File: config.mk
export PLATFORM = asap7
export DESIGN_NAME = i2s_sample_tx
export DESIGN_NICKNAME = d
export VERILOG_FILES = /design/src/rtl/i2s_sample_tx_pkg.sv /design/src/rtl/sample_fifo.sv /design/src/rtl/i2s_sample_tx.sv
export SDC_FILE = /design/constraint.sdc
export NUM_CORES = 1
export LEC_CHECK = 0
export BUFFER_PORTS_ARGS = -buffer_cell BUFx2_ASAP7_75t_R
export CORE_AREA = 1 1 14.5 14.7
export CORNER = BC
export CTS_CLUSTER_DIAMETER = 5
export DETAILED_ROUTE_END_ITERATION = 8
export DIE_AREA = 0 0 15.5 15.7
export MAX_ROUTING_LAYER = M5
export PLACE_DENSITY_LB_ADDON = 0.05
export SYNTH_ARGS = -nofsm -noshare
export SYNTH_HDL_FRONTEND = slang
export SYNTH_HIERARCHICAL = 1
export SYNTH_MINIMUM_KEEP_SIZE = 0
export SYNTH_SLANG_ARGS = --single-unit
File: constraint.sdc
# times in ps, capacitances in fF
create_clock -name clk -period 230 [get_ports clk]
set_input_delay 11.5 -clock clk [delete_from_list [all_inputs] [get_ports clk]]
set_output_delay 11.5 -clock clk [all_outputs]
set_load 1 [all_outputs]
File: src/rtl/i2s_sample_tx_pkg.sv
`default_nettype none
// ============================================================================
//  Module      : i2s_sample_tx_pkg
//  Description : Shared sample width, signed sample type and transmitter
//                state encoding used by the synth and the I2S transmitter.
//  Revision    : 1.0 - initial release
// ============================================================================
package i2s_sample_tx_pkg;

  localparam int c_SAMPLE_W = 20;

  typedef logic signed [c_SAMPLE_W-1:0] sample_t;

  typedef enum logic [0:0] {
    ST_IDLE = 1'b0,
    ST_RUN  = 1'b1
  } tx_state_e;

endpackage
`default_nettype wire

File: src/rtl/sample_fifo.sv
`default_nettype none
// ============================================================================
//  Module      : sample_fifo
//  Description : Single-clock sample FIFO with occupancy output. A push while
//                full and a pop while empty are ignored; a simultaneous push
//                and pop both take effect.
//  Revision    : 1.0 - initial release
// ============================================================================
module sample_fifo #(
  parameter int WIDTH = 20,
  parameter int DEPTH = 4
) (
  input  logic                     clk,
  input  logic                     rst_n,
  input  logic                     push,
  input  logic [WIDTH-1:0]         push_data,
  input  logic                     pop,
  output logic [WIDTH-1:0]         pop_data,
  output logic [$clog2(DEPTH):0]   level,
  output logic                     full,
  output logic                     empty
);

  localparam int c_PTR_W = $clog2(DEPTH);
  localparam int c_LVL_W = $clog2(DEPTH) + 1;

  logic [WIDTH-1:0]   r_mem [DEPTH];
  logic [c_PTR_W-1:0] r_wr_ptr;
  logic [c_PTR_W-1:0] r_rd_ptr;
  logic [c_LVL_W-1:0] r_level;
  logic               w_push_ok;
  logic               w_pop_ok;

  assign full      = (r_level == c_LVL_W'(DEPTH));
  assign empty     = (r_level == '0);
  assign level     = r_level;
  assign pop_data  = r_mem[r_rd_ptr];
  assign w_push_ok = push && !full;
  assign w_pop_ok  = pop && !empty;

  // Pointer and occupancy bookkeeping; depth is a power of two so pointers wrap naturally.
  always_ff @(posedge clk or negedge rst_n) begin
    if (!rst_n) begin
      r_wr_ptr <= '0;
      r_rd_ptr <= '0;
      r_level  <= '0;
    end else begin
      if (w_push_ok) r_wr_ptr <= r_wr_ptr + c_PTR_W'(1);
      if (w_pop_ok)  r_rd_ptr <= r_rd_ptr + c_PTR_W'(1);
      case ({w_push_ok, w_pop_ok})
        2'b10:   r_level <= r_level + c_LVL_W'(1);
        2'b01:   r_level <= r_level - c_LVL_W'(1);
        default: r_level <= r_level;
      endcase
    end
  end

  // Storage array; contents are don't-care until written, so no reset.
  always_ff @(posedge clk) begin
    if (w_push_ok) r_mem[r_wr_ptr] <= push_data;
  end

endmodule
`default_nettype wire

File: src/rtl/i2s_sample_tx.sv
`default_nettype none
// ============================================================================
//  Module      : i2s_sample_tx
//  Description : Mono 20-bit sample to standard I2S transmitter. One FIFO
//                entry is consumed per frame and sent in both slots, MSB one
//                bit clock after the word-select edge, zero padded.
//                Build option I2S_TX_UNDERFLOW_HOLD_EN: repeat the last sample
//                on underflow instead of sending zero.
//  Revision    : 1.0 - initial release
// ============================================================================
module i2s_sample_tx
  import i2s_sample_tx_pkg::*;
#(
  parameter int BCLK_DIV   = 8,
  parameter int SLOT_BITS  = 32,
  parameter int FIFO_DEPTH = 4
) (
  input  logic                          clk,
  input  logic                          rst_n,
  input  sample_t                       sample_in,
  input  logic                          sample_valid,
  input  logic                          clear_flags,
  output logic                          i2s_bclk,
  output logic                          i2s_lrclk,
  output logic                          i2s_sdata,
  output logic [$clog2(FIFO_DEPTH):0]   fifo_level,
  output logic                          overflow,
  output logic                          underflow
);

  localparam int c_HALF  = BCLK_DIV / 2;
  localparam int c_DIV_W = (c_HALF > 1) ? $clog2(c_HALF) : 1;
  localparam int c_CNT_W = $clog2(2 * SLOT_BITS);
  localparam logic [c_DIV_W-1:0] c_DIV_LAST  = c_DIV_W'(c_HALF - 1);
  localparam logic [c_CNT_W-1:0] c_CNT_LAST  = c_CNT_W'(2 * SLOT_BITS - 1);
  localparam logic [c_CNT_W-1:0] c_SLOT      = c_CNT_W'(SLOT_BITS);
  localparam logic [c_CNT_W-1:0] c_DATA_LAST = c_CNT_W'(c_SAMPLE_W);

  tx_state_e               r_state;
  logic [c_DIV_W-1:0]      r_div_cnt;
  logic [c_CNT_W-1:0]      r_bit_cnt;
  logic                    r_bclk;
  logic                    r_lrclk;
  logic                    r_sdata;
  logic [c_SAMPLE_W-1:0]   r_shreg;
  sample_t                 r_last;
  logic                    r_overflow;
  logic                    r_underflow;

  logic                    w_fall;
  logic                    w_wrap;
  logic [c_CNT_W-1:0]      w_next_cnt;
  logic [c_CNT_W-1:0]      w_slot_pos;
  logic                    w_data_bit;
  sample_t                 w_subst;
  sample_t                 w_load_sample;
  sample_t                 w_fifo_data;
  logic                    w_fifo_full;
  logic                    w_fifo_empty;

`ifdef I2S_TX_UNDERFLOW_HOLD_EN
  assign w_subst = r_last;
`else
  assign w_subst = '0;
`endif

  // Falling-edge detection, next bit count and position of that bit inside its slot.
  always_comb begin
    w_fall        = r_bclk && (r_div_cnt == c_DIV_LAST);
    w_wrap        = w_fall && (r_bit_cnt == c_CNT_LAST);
    w_next_cnt    = w_wrap ? '0 : (r_bit_cnt + c_CNT_W'(1));
    w_slot_pos    = (w_next_cnt >= c_SLOT) ? (w_next_cnt - c_SLOT) : w_next_cnt;
    w_data_bit    = (w_slot_pos != '0) && (w_slot_pos <= c_DATA_LAST);
    w_load_sample = w_fifo_empty ? w_subst : w_fifo_data;
  end

  sample_fifo #(
    .WIDTH (c_SAMPLE_W),
    .DEPTH (FIFO_DEPTH)
  ) u_fifo (
    .clk       (clk),
    .rst_n     (rst_n),
    .push      (sample_valid),
    .push_data (sample_in),
    .pop       (w_wrap),
    .pop_data  (w_fifo_data),
    .level     (fifo_level),
    .full      (w_fifo_full),
    .empty     (w_fifo_empty)
  );

  // Bit-clock divider, frame counter, IDLE->RUN sequencing and serial shifter.
  always_ff @(posedge clk or negedge rst_n) begin
    if (!rst_n) begin
      r_state   <= ST_IDLE;
      r_div_cnt <= '0;
      r_bit_cnt <= '0;
      r_bclk    <= 1'b0;
      r_lrclk   <= 1'b0;
      r_sdata   <= 1'b0;
      r_shreg   <= '0;
      r_last    <= '0;
    end else begin
      if (r_div_cnt == c_DIV_LAST) begin
        r_div_cnt <= '0;
        r_bclk    <= ~r_bclk;
      end else begin
        r_div_cnt <= r_div_cnt + c_DIV_W'(1);
      end
      if (w_fall) begin
        r_bit_cnt <= w_next_cnt;
        r_lrclk   <= (w_next_cnt >= c_SLOT);
        if (w_wrap) begin
          // Frame boundary: take this frame's sample; slot bit 0 is always padding.
          r_state <= ST_RUN;
          r_last  <= w_load_sample;
          r_shreg <= w_load_sample;
          r_sdata <= 1'b0;
        end else if (w_next_cnt == c_SLOT) begin
          // Right slot repeats the same frame sample.
          r_shreg <= r_last;
          r_sdata <= 1'b0;
        end else if (w_data_bit && (r_state == ST_RUN)) begin
          r_sdata <= r_shreg[c_SAMPLE_W-1];
          r_shreg <= {r_shreg[c_SAMPLE_W-2:0], 1'b0};
        end else begin
          r_sdata <= 1'b0;
        end
      end
    end
  end

  // Sticky error flags; a set event in the same cycle as a clear keeps the flag high.
  always_ff @(posedge clk or negedge rst_n) begin
    if (!rst_n) begin
      r_overflow  <= 1'b0;
      r_underflow <= 1'b0;
    end else begin
      if (sample_valid && w_fifo_full) r_overflow <= 1'b1;
      else if (clear_flags)            r_overflow <= 1'b0;
      if (w_wrap && w_fifo_empty)      r_underflow <= 1'b1;
      else if (clear_flags)            r_underflow <= 1'b0;
    end
  end

  assign i2s_bclk  = r_bclk;
  assign i2s_lrclk = r_lrclk;
  assign i2s_sdata = r_sdata;
  assign overflow  = r_overflow;
  assign underflow = r_underflow;

endmodule
`default_nettype wire

==> results.ini, run 1 <==
[status]
status = completed

[yosys]
ys_types = 41
syn_area_um2 = 99.58
ys_ff_latch = 140
synth_most_common_cell = NAND2x1
synth_cells = 693
postSynth.asyncResetShare_pct = 42.86
yosysSeqAreaShare_pct = 46.27
yosysTopAreaCellShare_pct = 23.43
synth_area_leaders = DFFHQNx1, DFFASRHQNx1, OA21x2, NAND2x1, AO21x2
yosysWarnings = 33
yosys.area.top_type = DFFHQNx1
syn-mean-instance-area_um2 = 0.1437
ys_top_cells_by_count = NAND2x1, DFFHQNx1, OA21x2
synth-main-ff-cell = DFFHQNx1

[sta]
worstMarginPinSlew_ps = 198.6
fin_worst_skew_ps = 5.942
clock.fmax_ghz = 4.560
relSlewSlack_pct = 37.92
slew_viol_final = 0
period_share_pct = 95.34
setup_viol = 0
tns_ps = 0
rsz0062_at_grt = false
hold_viol_final = 0
hold_ws_ps = 1.364
period_needed_ps = 219.3

[critical_path]
crit_top_cell = OA21x2
critPathTopFamily = flip-flops
path_cells = BUFx6f > NAND2x1 > OA21x2 > AO21x1 > INVx1 > OR4x1 > OA21x2 > AOI22x1
crit_fanout = 17
crit_type = reg -> reg
cpPeakStageDelay_ps = 62
worstPathArrival_ps = 265
critical_path_required_ps = 276
crit_slowest_cell = DFFASRHQNx1
startpoint_type = flip-flop
endpoint_kind = flip-flop
path_buf_inv = 2

[global_route]
track_usage_pct = 12.57
grt_pass1_wl_um = 3057
grt_max_degree = 61
grt_overflow = 0
grt_pass1_vias = 6410

[clocking]
clock_latency_ps = 64
tritoncts = done
clockRootBuffer = BUFx4
cts_setup_buffers = 0
cts_sinks = 140
clk_path_buf_depth = 2
numCtsBuffers = 17
h-tree-depth = 4
clkTransAtPathRegs_ps = 16

[placement]
place.gp.congestion = 0.6002
port-buffer-count = 31
dp_hpwl_um = 1157
placed_area_um2 = 105.5
dp.cells = 866

[route]
viasPerCell = 6.826
ant_nets = 0
wl_m4_um = 116
via_count = 6799
highest_layer = M5
drtIter0Drc = 145
wl_m3_um = 933
drtPass1Iterations = 4
drc = 0
wl_m2_um = 789
avgRoutedWirePerCell_um = 1.880
wirelength_um = 1872

[finish]
syn_to_final_growth_pct = 20.62
fillerInstances = 963
diodes = 0
layout.nets = 907
drive_gt1_share_pct = 43.08
final_cells = 996
multiInputGateArea_um2 = 44.44
final_util_pct = 66.17
seqCellArea_um2 = 46.07
final_cell_area_um2 = 120.1

[die]
core_area_um2 = 181.5
die_y_um = 15.70
rows = 50
io_pins = 32
start_util_pct = 54.86
dieArea_um2 = 243.4
die_width_um = 15.50

[run]
max_cap_viol_count = 0

[power]
p_comb_share_pct = 34.0
seqPwrFrac_pct = 35.7
internal_power_uw = 2879
p_switching_uw = 1198
cellPowerDensity_mw_per_mm2 = 33940
power_leakage_uw = 0.07029
max-vdd-ir-drop_uv = 7885
swShare_pct = 29.38
pwr-share-clk_pct = 30.4

[hold_path]
hold_path_class = in -> reg

## layout by cell type (no fill, tap or decap), types with 2 or more instances in the layout
cell type     count
AND2x2            5
AND3x1           24
AND4x1            2
AO21x1           23
AO21x2           39
AO221x1           2
AOI21x1           2
AOI22x1          19
BUFx10           16
BUFx12            3
BUFx2           129
BUFx24            5
BUFx3            28
BUFx6f           10
CKINVDCx5p33      2
DFFASRHQNx1      60
DFFHQNx1         80
INVx1            72
INVx6             4
NAND2x1          85
NOR2x1           25
NOR3x1            2
OA211x2          22
OA21x2           79
OA222x2           2
OA22x2           19
OAI21x1          21
OAI22x1           3
OR2x2             4
OR3x1             7
OR4x1            19
TIEHIx1          60
XNOR2x2           4
XOR2x2            5
## worst paths after layout
kind,from,end,slack [ps],cells past startpoint
max,u_fifo/r_rd_ptr[0]$_DFFE_PN0P_,r_shreg[3]$_DFFE_PN0P_,11,8
min,sample_in[13],u_fifo/r_mem[3][13]$_DFFE_PP_,1,5
max reg2reg,u_fifo/r_rd_ptr[0]$_DFFE_PN0P_,r_shreg[3]$_DFFE_PN0P_,11,8
min reg2reg,r_last[17]$_DFFE_PN0P_,r_last[17]$_DFFE_PN0P_,38,1
max in group asynchronous,rst_n,r_last[17]$_DFFE_PN0P_,155,5
min in group asynchronous,rst_n,i2s_bclk$_DFFE_PN0P_,38,5
## metrics by stage
step | worst slack, ps | total power (µW)
CTS | 15.23 | 4076
floorplan | 1.690 | 2649
global route | 5.466 | 4189
global placement | 18.83 | 2732
finish | 10.72 | 4077
detailed placement | 18.20 | 2742
## state kept, by name (all words and copies together) (netlist names)
register and cells:
u_fifo/r_mem 80, r_last 20, r_shreg 20, r_bit_cnt 6, u_fifo/level 3, r_div_cnt 2
u_fifo/r_rd_ptr 2, u_fifo/r_wr_ptr 2, i2s_bclk 1, i2s_sdata 1, overflow 1, r_state 1
underflow 1
## metal layers
metal / global-route usage (%) / vias up
M1: - / 2670
M2: 22.36 / 3823
M3: 20.11 / 270
M4: 2.116 / 36
M5: 2.297 / 0
M6: - / 0
M7: - / -
## area by class of cell
cell class,count,share of cell area (%)
clock buffers,25,5.208
clock inverters,7,1.008
inverters,74,2.731
multi-input cells,423,37.00
flip-flops and latches,140,38.36
well taps,100,2.428
tie cells,60,2.185
repair buffers,167,11.08
## logic make-up after synthesis
| family | synth area share [%] |
|---|---|
| other cells | 0.08785 |
| flops | 46.27 |
| buf+inv | 9.078 |
| compound gates | 26.69 |
| xor+xnor | 1.625 |
| simple gates | 16.25 |
## power by group through the flow
stage / clock, µW / combinational, µW / sequential (µW)
final: 1240 / 1390 / 1450
after global placement: 0 / 1260 / 1480
after detailed placement: 0 / 1270 / 1480
after CTS: 1240 / 1380 / 1450
after global routing: 1270 / 1450 / 1470
after floorplan: 0 / 1180 / 1470
## worst register-to-register path: cells and delay by family (launching register included)
family / cells / stage delay [ps]
compound gates: 4 / 58
buf+inv: 2 / 33
simple gates: 2 / 49
flops: 1 / 62
## repair_timing
action                    4_1_cts  5_1_grt
gates resized for setup         0        0
hold endpoints to repair      146        9
hold buffers                   91        7
Power figures use the tool's default switching activity.
==> run 2, diff against run 1 <==
--- a/config.mk
+++ b/config.mk
@@ -6,11 +6,13 @@
 export NUM_CORES = 1
 export LEC_CHECK = 0
 export BUFFER_PORTS_ARGS = -buffer_cell BUFx2_ASAP7_75t_R
-export CORE_AREA = 1 1 14.5 14.7
+export CELL_PAD_IN_SITES_DETAIL_PLACEMENT = 1
+export CELL_PAD_IN_SITES_GLOBAL_PLACEMENT = 2
+export CORE_AREA = 1 1 15.9 16.1
 export CORNER = BC
 export CTS_CLUSTER_DIAMETER = 5
 export DETAILED_ROUTE_END_ITERATION = 8
-export DIE_AREA = 0 0 15.5 15.7
+export DIE_AREA = 0 0 16.9 17.1
 export MAX_ROUTING_LAYER = M5
 export PLACE_DENSITY_LB_ADDON = 0.05
 export SYNTH_ARGS = -nofsm -noshare
==> constraint.sdc (replaced) <==
# times in ps, capacitances in fF
create_clock -name clk -period 270 [get_ports clk]
set_input_delay 13.5 -clock clk [delete_from_list [all_inputs] [get_ports clk]]
set_output_delay 13.5 -clock clk [all_outputs]
set_load 1 [all_outputs]
==> run 2 against run 1 <==
Power shrank 17%. Hold slack gained 2.2 ps. Sequential share of layout area grew 1.0 points. Clock power shrank 22%. Via count shrank 2.1%. Non-clock buffer count shrank 23. Wire length grew 7.6%. Highest routed layer unchanged.
==> results.ini, run 2 (synthesized netlist as in run 1, its figures left out) <==
[sta]
clock.fmax_ghz = 4.130
period_needed_ps = 242.1
setup_viol = 0
hold_ws_ps = 3.544
worstMarginPinSlew_ps = 133.3
fin_worst_skew_ps = 5.910
slew_viol_final = 0
setup_slack_ps = 27.87
relSlewSlack_pct = 58.34
rsz0062_at_grt = false
tns_ps = 0
period_share_pct = 89.68
hold_viol_final = 0

[die]
io_pins = 32
die_y_um = 17.10
core_area_um2 = 220.5
die_width_um = 16.90
start_util_pct = 45.16
rows = 55
dieArea_um2 = 289.0

[global_route]
track_usage_pct = 11.41
grt_use_m2_pct = 20.89
use_m3_pct = 18.09
grt_pass1_vias = 6536
use_m4_pct = 1.719
grt_max_degree = 54
grt.busiest_layer = M2
grt_pass1_wl_um = 3295
grt_overflow = 0

[finish]
largest_register = u_fifo/r_mem
layout.nets = 884
final_cell_mix = BUFx2, NAND2x1, DFFHQNx1
final_cells = 983
biggestRegsByFlops = u_fifo/r_mem x80, r_last x20, r_shreg x20
largest_reg_flops = 80
layout_commonest_cell = BUFx2
syn_to_final_growth_pct = 17.47
diodes = 0
drive_gt1_share_pct = 41.47

[placement]
dp.cells = 858
port-buffer-count = 31
place.gp.congestion = 0.6108
place_ws_ps = 35.25
dp_hpwl_um = 1271

[route]
drtPass1Iterations = 3
viasPerCell = 6.773
drc = 0
via_count = 6658
wirelength_um = 2015
avgRoutedWirePerCell_um = 2.050
drtIter0Drc = 115
ant_nets = 0

[clocking]
clockRootBuffer = BUFx4
clk_path_buf_depth = 2
clkTransAtPathRegs_ps = 14
tritoncts = done
cts_setup_buffers = 0
h-tree-depth = 4
cts_sinks = 140
numCtsBuffers = 17
clock_latency_ps = 64

[critical_path]
crit_start = r_bit_cnt[0]$_DFFE_PN0P_
crit_fanout = 18
endpoint_kind = flip-flop
r2r-start = r_bit_cnt[0]$_DFFE_PN0P_
worstReg2RegEnd = r_shreg[11]$_DFFE_PN0P_
startpoint_type = flip-flop
crit_type = reg -> reg
critical_path_required_ps = 315
reg2reg_depth = 6
cp-endpoint = r_shreg[11]$_DFFE_PN0P_
worstPathArrival_ps = 287
r2r_slack_ps = 28

[power]
max-vdd-ir-drop_uv = 6892
power_leakage_uw = 0.06596
cellPowerDensity_mw_per_mm2 = 28870

[run]
max_cap_viol_count = 0

[hold_path]
hold_path_class = in -> reg

[status]
status = completed

==> run 2: worst min path at each step <==
stage / from / to / slack, ps / cells past startpoint
2_1_floorplan: rst_n / i2s_bclk$_DFFE_PN0P_ / -3 / 0
3_3_place_gp: rst_n / i2s_bclk$_DFFE_PN0P_ / 28 / 1
3_5_place_dp: rst_n / r_bit_cnt[1]$_DFFE_PN0P_ / 28 / 1
4_1_cts: sample_in[14] / u_fifo/r_mem[0][14]$_DFFE_PP_ / 0.4 / 5
5_1_grt: sample_in[3] / u_fifo/r_mem[3][3]$_DFFE_PP_ / 2 / 5
6_report: sample_in[4] / u_fifo/r_mem[0][4]$_DFFE_PP_ / 4 / 5
==> run 2: what timing repair did <==
item / in CTS / in global routing
gates resized for setup: 0 / 0
endpoints found under the setup margin: 0 / 0
hold endpoints to repair: 111 / 0
hold buffers: 93 / 0
==> run 2: metrics by stage <==
stage / power, µW / utilization (%) / cell area [µm²]
2_1_floorplan: 2256 / - / 102.1
3_3_place_gp: 2321 / 47.07 / 103.8
3_5_place_dp: 2334 / 47.07 / 103.8
4_1_cts: 3385 / 53.04 / 117.0
5_1_grt: 3481 / 53.04 / 117.0
6_report: 3377 / 53.04 / 117.0
==> run 2: layout make-up <==
class                      instances  area [µm²]
clock buffer                      23       5.628
sequential                       140       46.07
multi-input combinational        423       44.38
fill                            1526       103.5
tie                               60       2.624
clock inverter                     9      0.7727
tap                              110       3.208
timing repair buffer             144       11.02
inverter                          74       3.266
==> run 2: routing by layer <==
metal	routed length, µm	part of all wire, %	vias up
M7	0	0	-
M6	0	0	0
M5	34	1.7	0
M4	105	5.2	35
M3	1022	51	212
M2	852	42	3788
M1	-	-	2623
==> run 2: critical path, stage by stage (launching register included) <==
cell	delay (ps)
DFFASRHQNx1	57
OR4x2	44
NOR2x2	20
BUFx3	30
NOR2x1	17
BUFx3	30
AOI22x1	16
==> run 2: report_power, final <==
group          internal, µW  total (µW)  leakage, µW  switching (µW)
registers              1080        1250       0.0181             173
clock network           620         970      0.00610             350
logic                   672        1160       0.0418             485
total                  2370        3380       0.0660            1010
==> run 3, diff against run 2 <==
--- a/config.mk
+++ b/config.mk
@@ -14,7 +14,7 @@
 export DETAILED_ROUTE_END_ITERATION = 8
 export DIE_AREA = 0 0 16.9 17.1
 export MAX_ROUTING_LAYER = M5
-export PLACE_DENSITY_LB_ADDON = 0.05
+export PLACE_DENSITY = 0.93
 export SYNTH_ARGS = -nofsm -noshare
 export SYNTH_HDL_FRONTEND = slang
 export SYNTH_HIERARCHICAL = 1
==> run 3 against run 2 <==
The flow now finishes with violations (negative hold slack). Critical path depth up 1. Power up 1.1%. Critical endpoint is now u_fifo/level[1]$_DFFE_PN0P_. Cell count down 0.10%. Utilization up 0.49 points. Cell area up 0.92%. First-iteration DRC count up 3.5%. Largest cell class unchanged. Largest power group unchanged. Via count up 2.2%. Wire length up 2.5%. Flip-flop and latch count unchanged.
==> results.ini, run 3 (synthesized netlist as in run 1, its figures left out) <==
[route]
wirelength_um = 2065
via_count = 6807
ant_nets = 0
viasPerCell = 6.932
avgRoutedWirePerCell_um = 2.103
drtIter0Drc = 119
drc = 0
drtPass1Iterations = 4

[critical_path]
crit_fanout = 15
critical_path_required_ps = 316
endpoint_kind = flip-flop
startpoint_type = flip-flop
worstPathArrival_ps = 300
crit_type = reg -> reg

[finish]
final_util_pct = 53.53
final_cells = 982
largest_reg_flops = 80
drive_gt1_share_pct = 41.40
biggestRegsByFlops = u_fifo/r_mem x80, r_last x20, r_shreg x20
layout_commonest_cell = BUFx2
diodes = 0
layout.nets = 883
largest_register = u_fifo/r_mem
multiInputGateArea_um2 = 44.38
final_cell_mix = BUFx2, NAND2x1, DFFHQNx1
syn_to_final_growth_pct = 18.55
seqCellArea_um2 = 46.07
fillerInstances = 1485

[die]
io_pins = 32
rows = 55
start_util_pct = 45.16
die_y_um = 17.10
die_width_um = 16.90
core_area_um2 = 220.5
dieArea_um2 = 289.0

[power]
max-vdd-ir-drop_uv = 6996
p_comb_share_pct = 34.3
internal_power_uw = 2378
pwr-share-clk_pct = 28.9
seqPwrFrac_pct = 36.8
swShare_pct = 30.31
power_leakage_uw = 0.06681
cellPowerDensity_mw_per_mm2 = 28900
p_switching_uw = 1034

[placement]
dp.cells = 863
dp_hpwl_um = 1324
place.gp.congestion = 0.5967
port-buffer-count = 31

[sta]
relSlewSlack_pct = 29.20
clock.fmax_ghz = 3.936
period_share_pct = 94.11
period_needed_ps = 254.1
hold_ws_ps = -5.876
hold_viol_final = 9
tns_ps = 0
rsz0062_at_grt = false
slew_viol_final = 0
setup_viol = 0
worstMarginPinSlew_ps = 226.6
fin_worst_skew_ps = 4.670

[global_route]
grt_pass1_wl_um = 3346
track_usage_pct = 11.50
grt_pass1_vias = 6740
grt_max_degree = 61
grt_overflow = 0

[clocking]
clk_path_buf_depth = 2
h-tree-depth = 4
cts_sinks = 140
cts_setup_buffers = 0
clkTransAtPathRegs_ps = 13
clock_latency_ps = 63
numCtsBuffers = 17
tritoncts = done
clockRootBuffer = BUFx4

[status]
violations = negative hold slack
status = finished, violations left

[run]
max_cap_viol_count = 0

[hold_path]
hold_path_class = in -> async

==> run 3: cell count changes in the layout (fill, tap and decap cells not counted), sizes merged <==
cell | before | now
INV | 83 | 78
CKINVDC | 0 | 4
==> run 3: worst max-delay path: stages, from the launching register on <==
cell and delay [ps]:
DFFASRHQNx1 58, OR4x2 53, NOR2x2 29, AND2x2 27, INVx1 18, OR3x1 25, NAND2x1 9, AO21x1 15
==> run 3: path summary, 6_finish.rpt <==
check	slack, ps	depth (start not counted)	from	end
worst max-delay path	16	7	r_bit_cnt[0]$_DFFE_PN0P_	u_fifo/level[1]$_DFFE_PN0P_
worst min-delay path	-6	2	rst_n	i2s_bclk$_DFFE_PN0P_
worst max register to register	16	7	r_bit_cnt[0]$_DFFE_PN0P_	u_fifo/level[1]$_DFFE_PN0P_
worst min register to register	38	1	r_last[3]$_DFFE_PN0P_	r_last[3]$_DFFE_PN0P_
max in group asynchronous	217	2	rst_n	r_last[12]$_DFFE_PN0P_
min in group clk	3	6	clear_flags	underflow$_DFFE_PN0P_
==> run 3: metrics by stage <==
step	area, µm²	worst slack, ps	power [µW]	hold slack, ps
final	118.1	15.91	3412	-5.876
after global routing	118.1	10.15	3510	0.3680
after global placement	104.3	28.59	2316	32.43
after floorplan	102.1	29.83	2256	-3.404
after detailed placement	104.3	22.33	2341	32.38
after CTS	118.1	18.52	3409	0.1854
==> run 3: cell type report <==
cell class                      count  share of cell area [%]
Sequential cell                   140                   39.03
Multi-Input combinational cell    423                   37.59
Timing Repair Buffer              143                   9.436
Clock buffer                       24                   4.792
Inverter                           74                   2.766
Tap cell                          110                   2.717
Tie cell                           60                   2.223
Clock inverter                      8                   1.445
==> run 3: power groups by stage <==
| stage | Sequential (µW) | Clock [µW] | Combinational, µW |
|---|---|---|---|
| after CTS | 1260 | 992 | 1160 |
| after detailed placement | 1270 | 0 | 1070 |
| final | 1260 | 988 | 1170 |
| after global placement | 1270 | 0 | 1050 |
| after floorplan | 1250 | 0 | 1010 |
| after global routing | 1270 | 1020 | 1220 |
==> run 3: metal layers <==
metal	vias to the layer above	routed length, µm	track usage (%)	share of wire [%]
M4	39	123	1.719	6.0
M7	-	0	-	0
M2	3869	805	19.69	39
M5	0	33	2.012	1.6
M3	278	1104	19.31	53
M1	2621	-	-	-
M6	0	0	-	0
==> run 3: what timing repair did <==
item                      4_1_cts  5_1_grt
hold endpoints to repair      111        0
resized for setup               0        0
hold buffers                   87        0
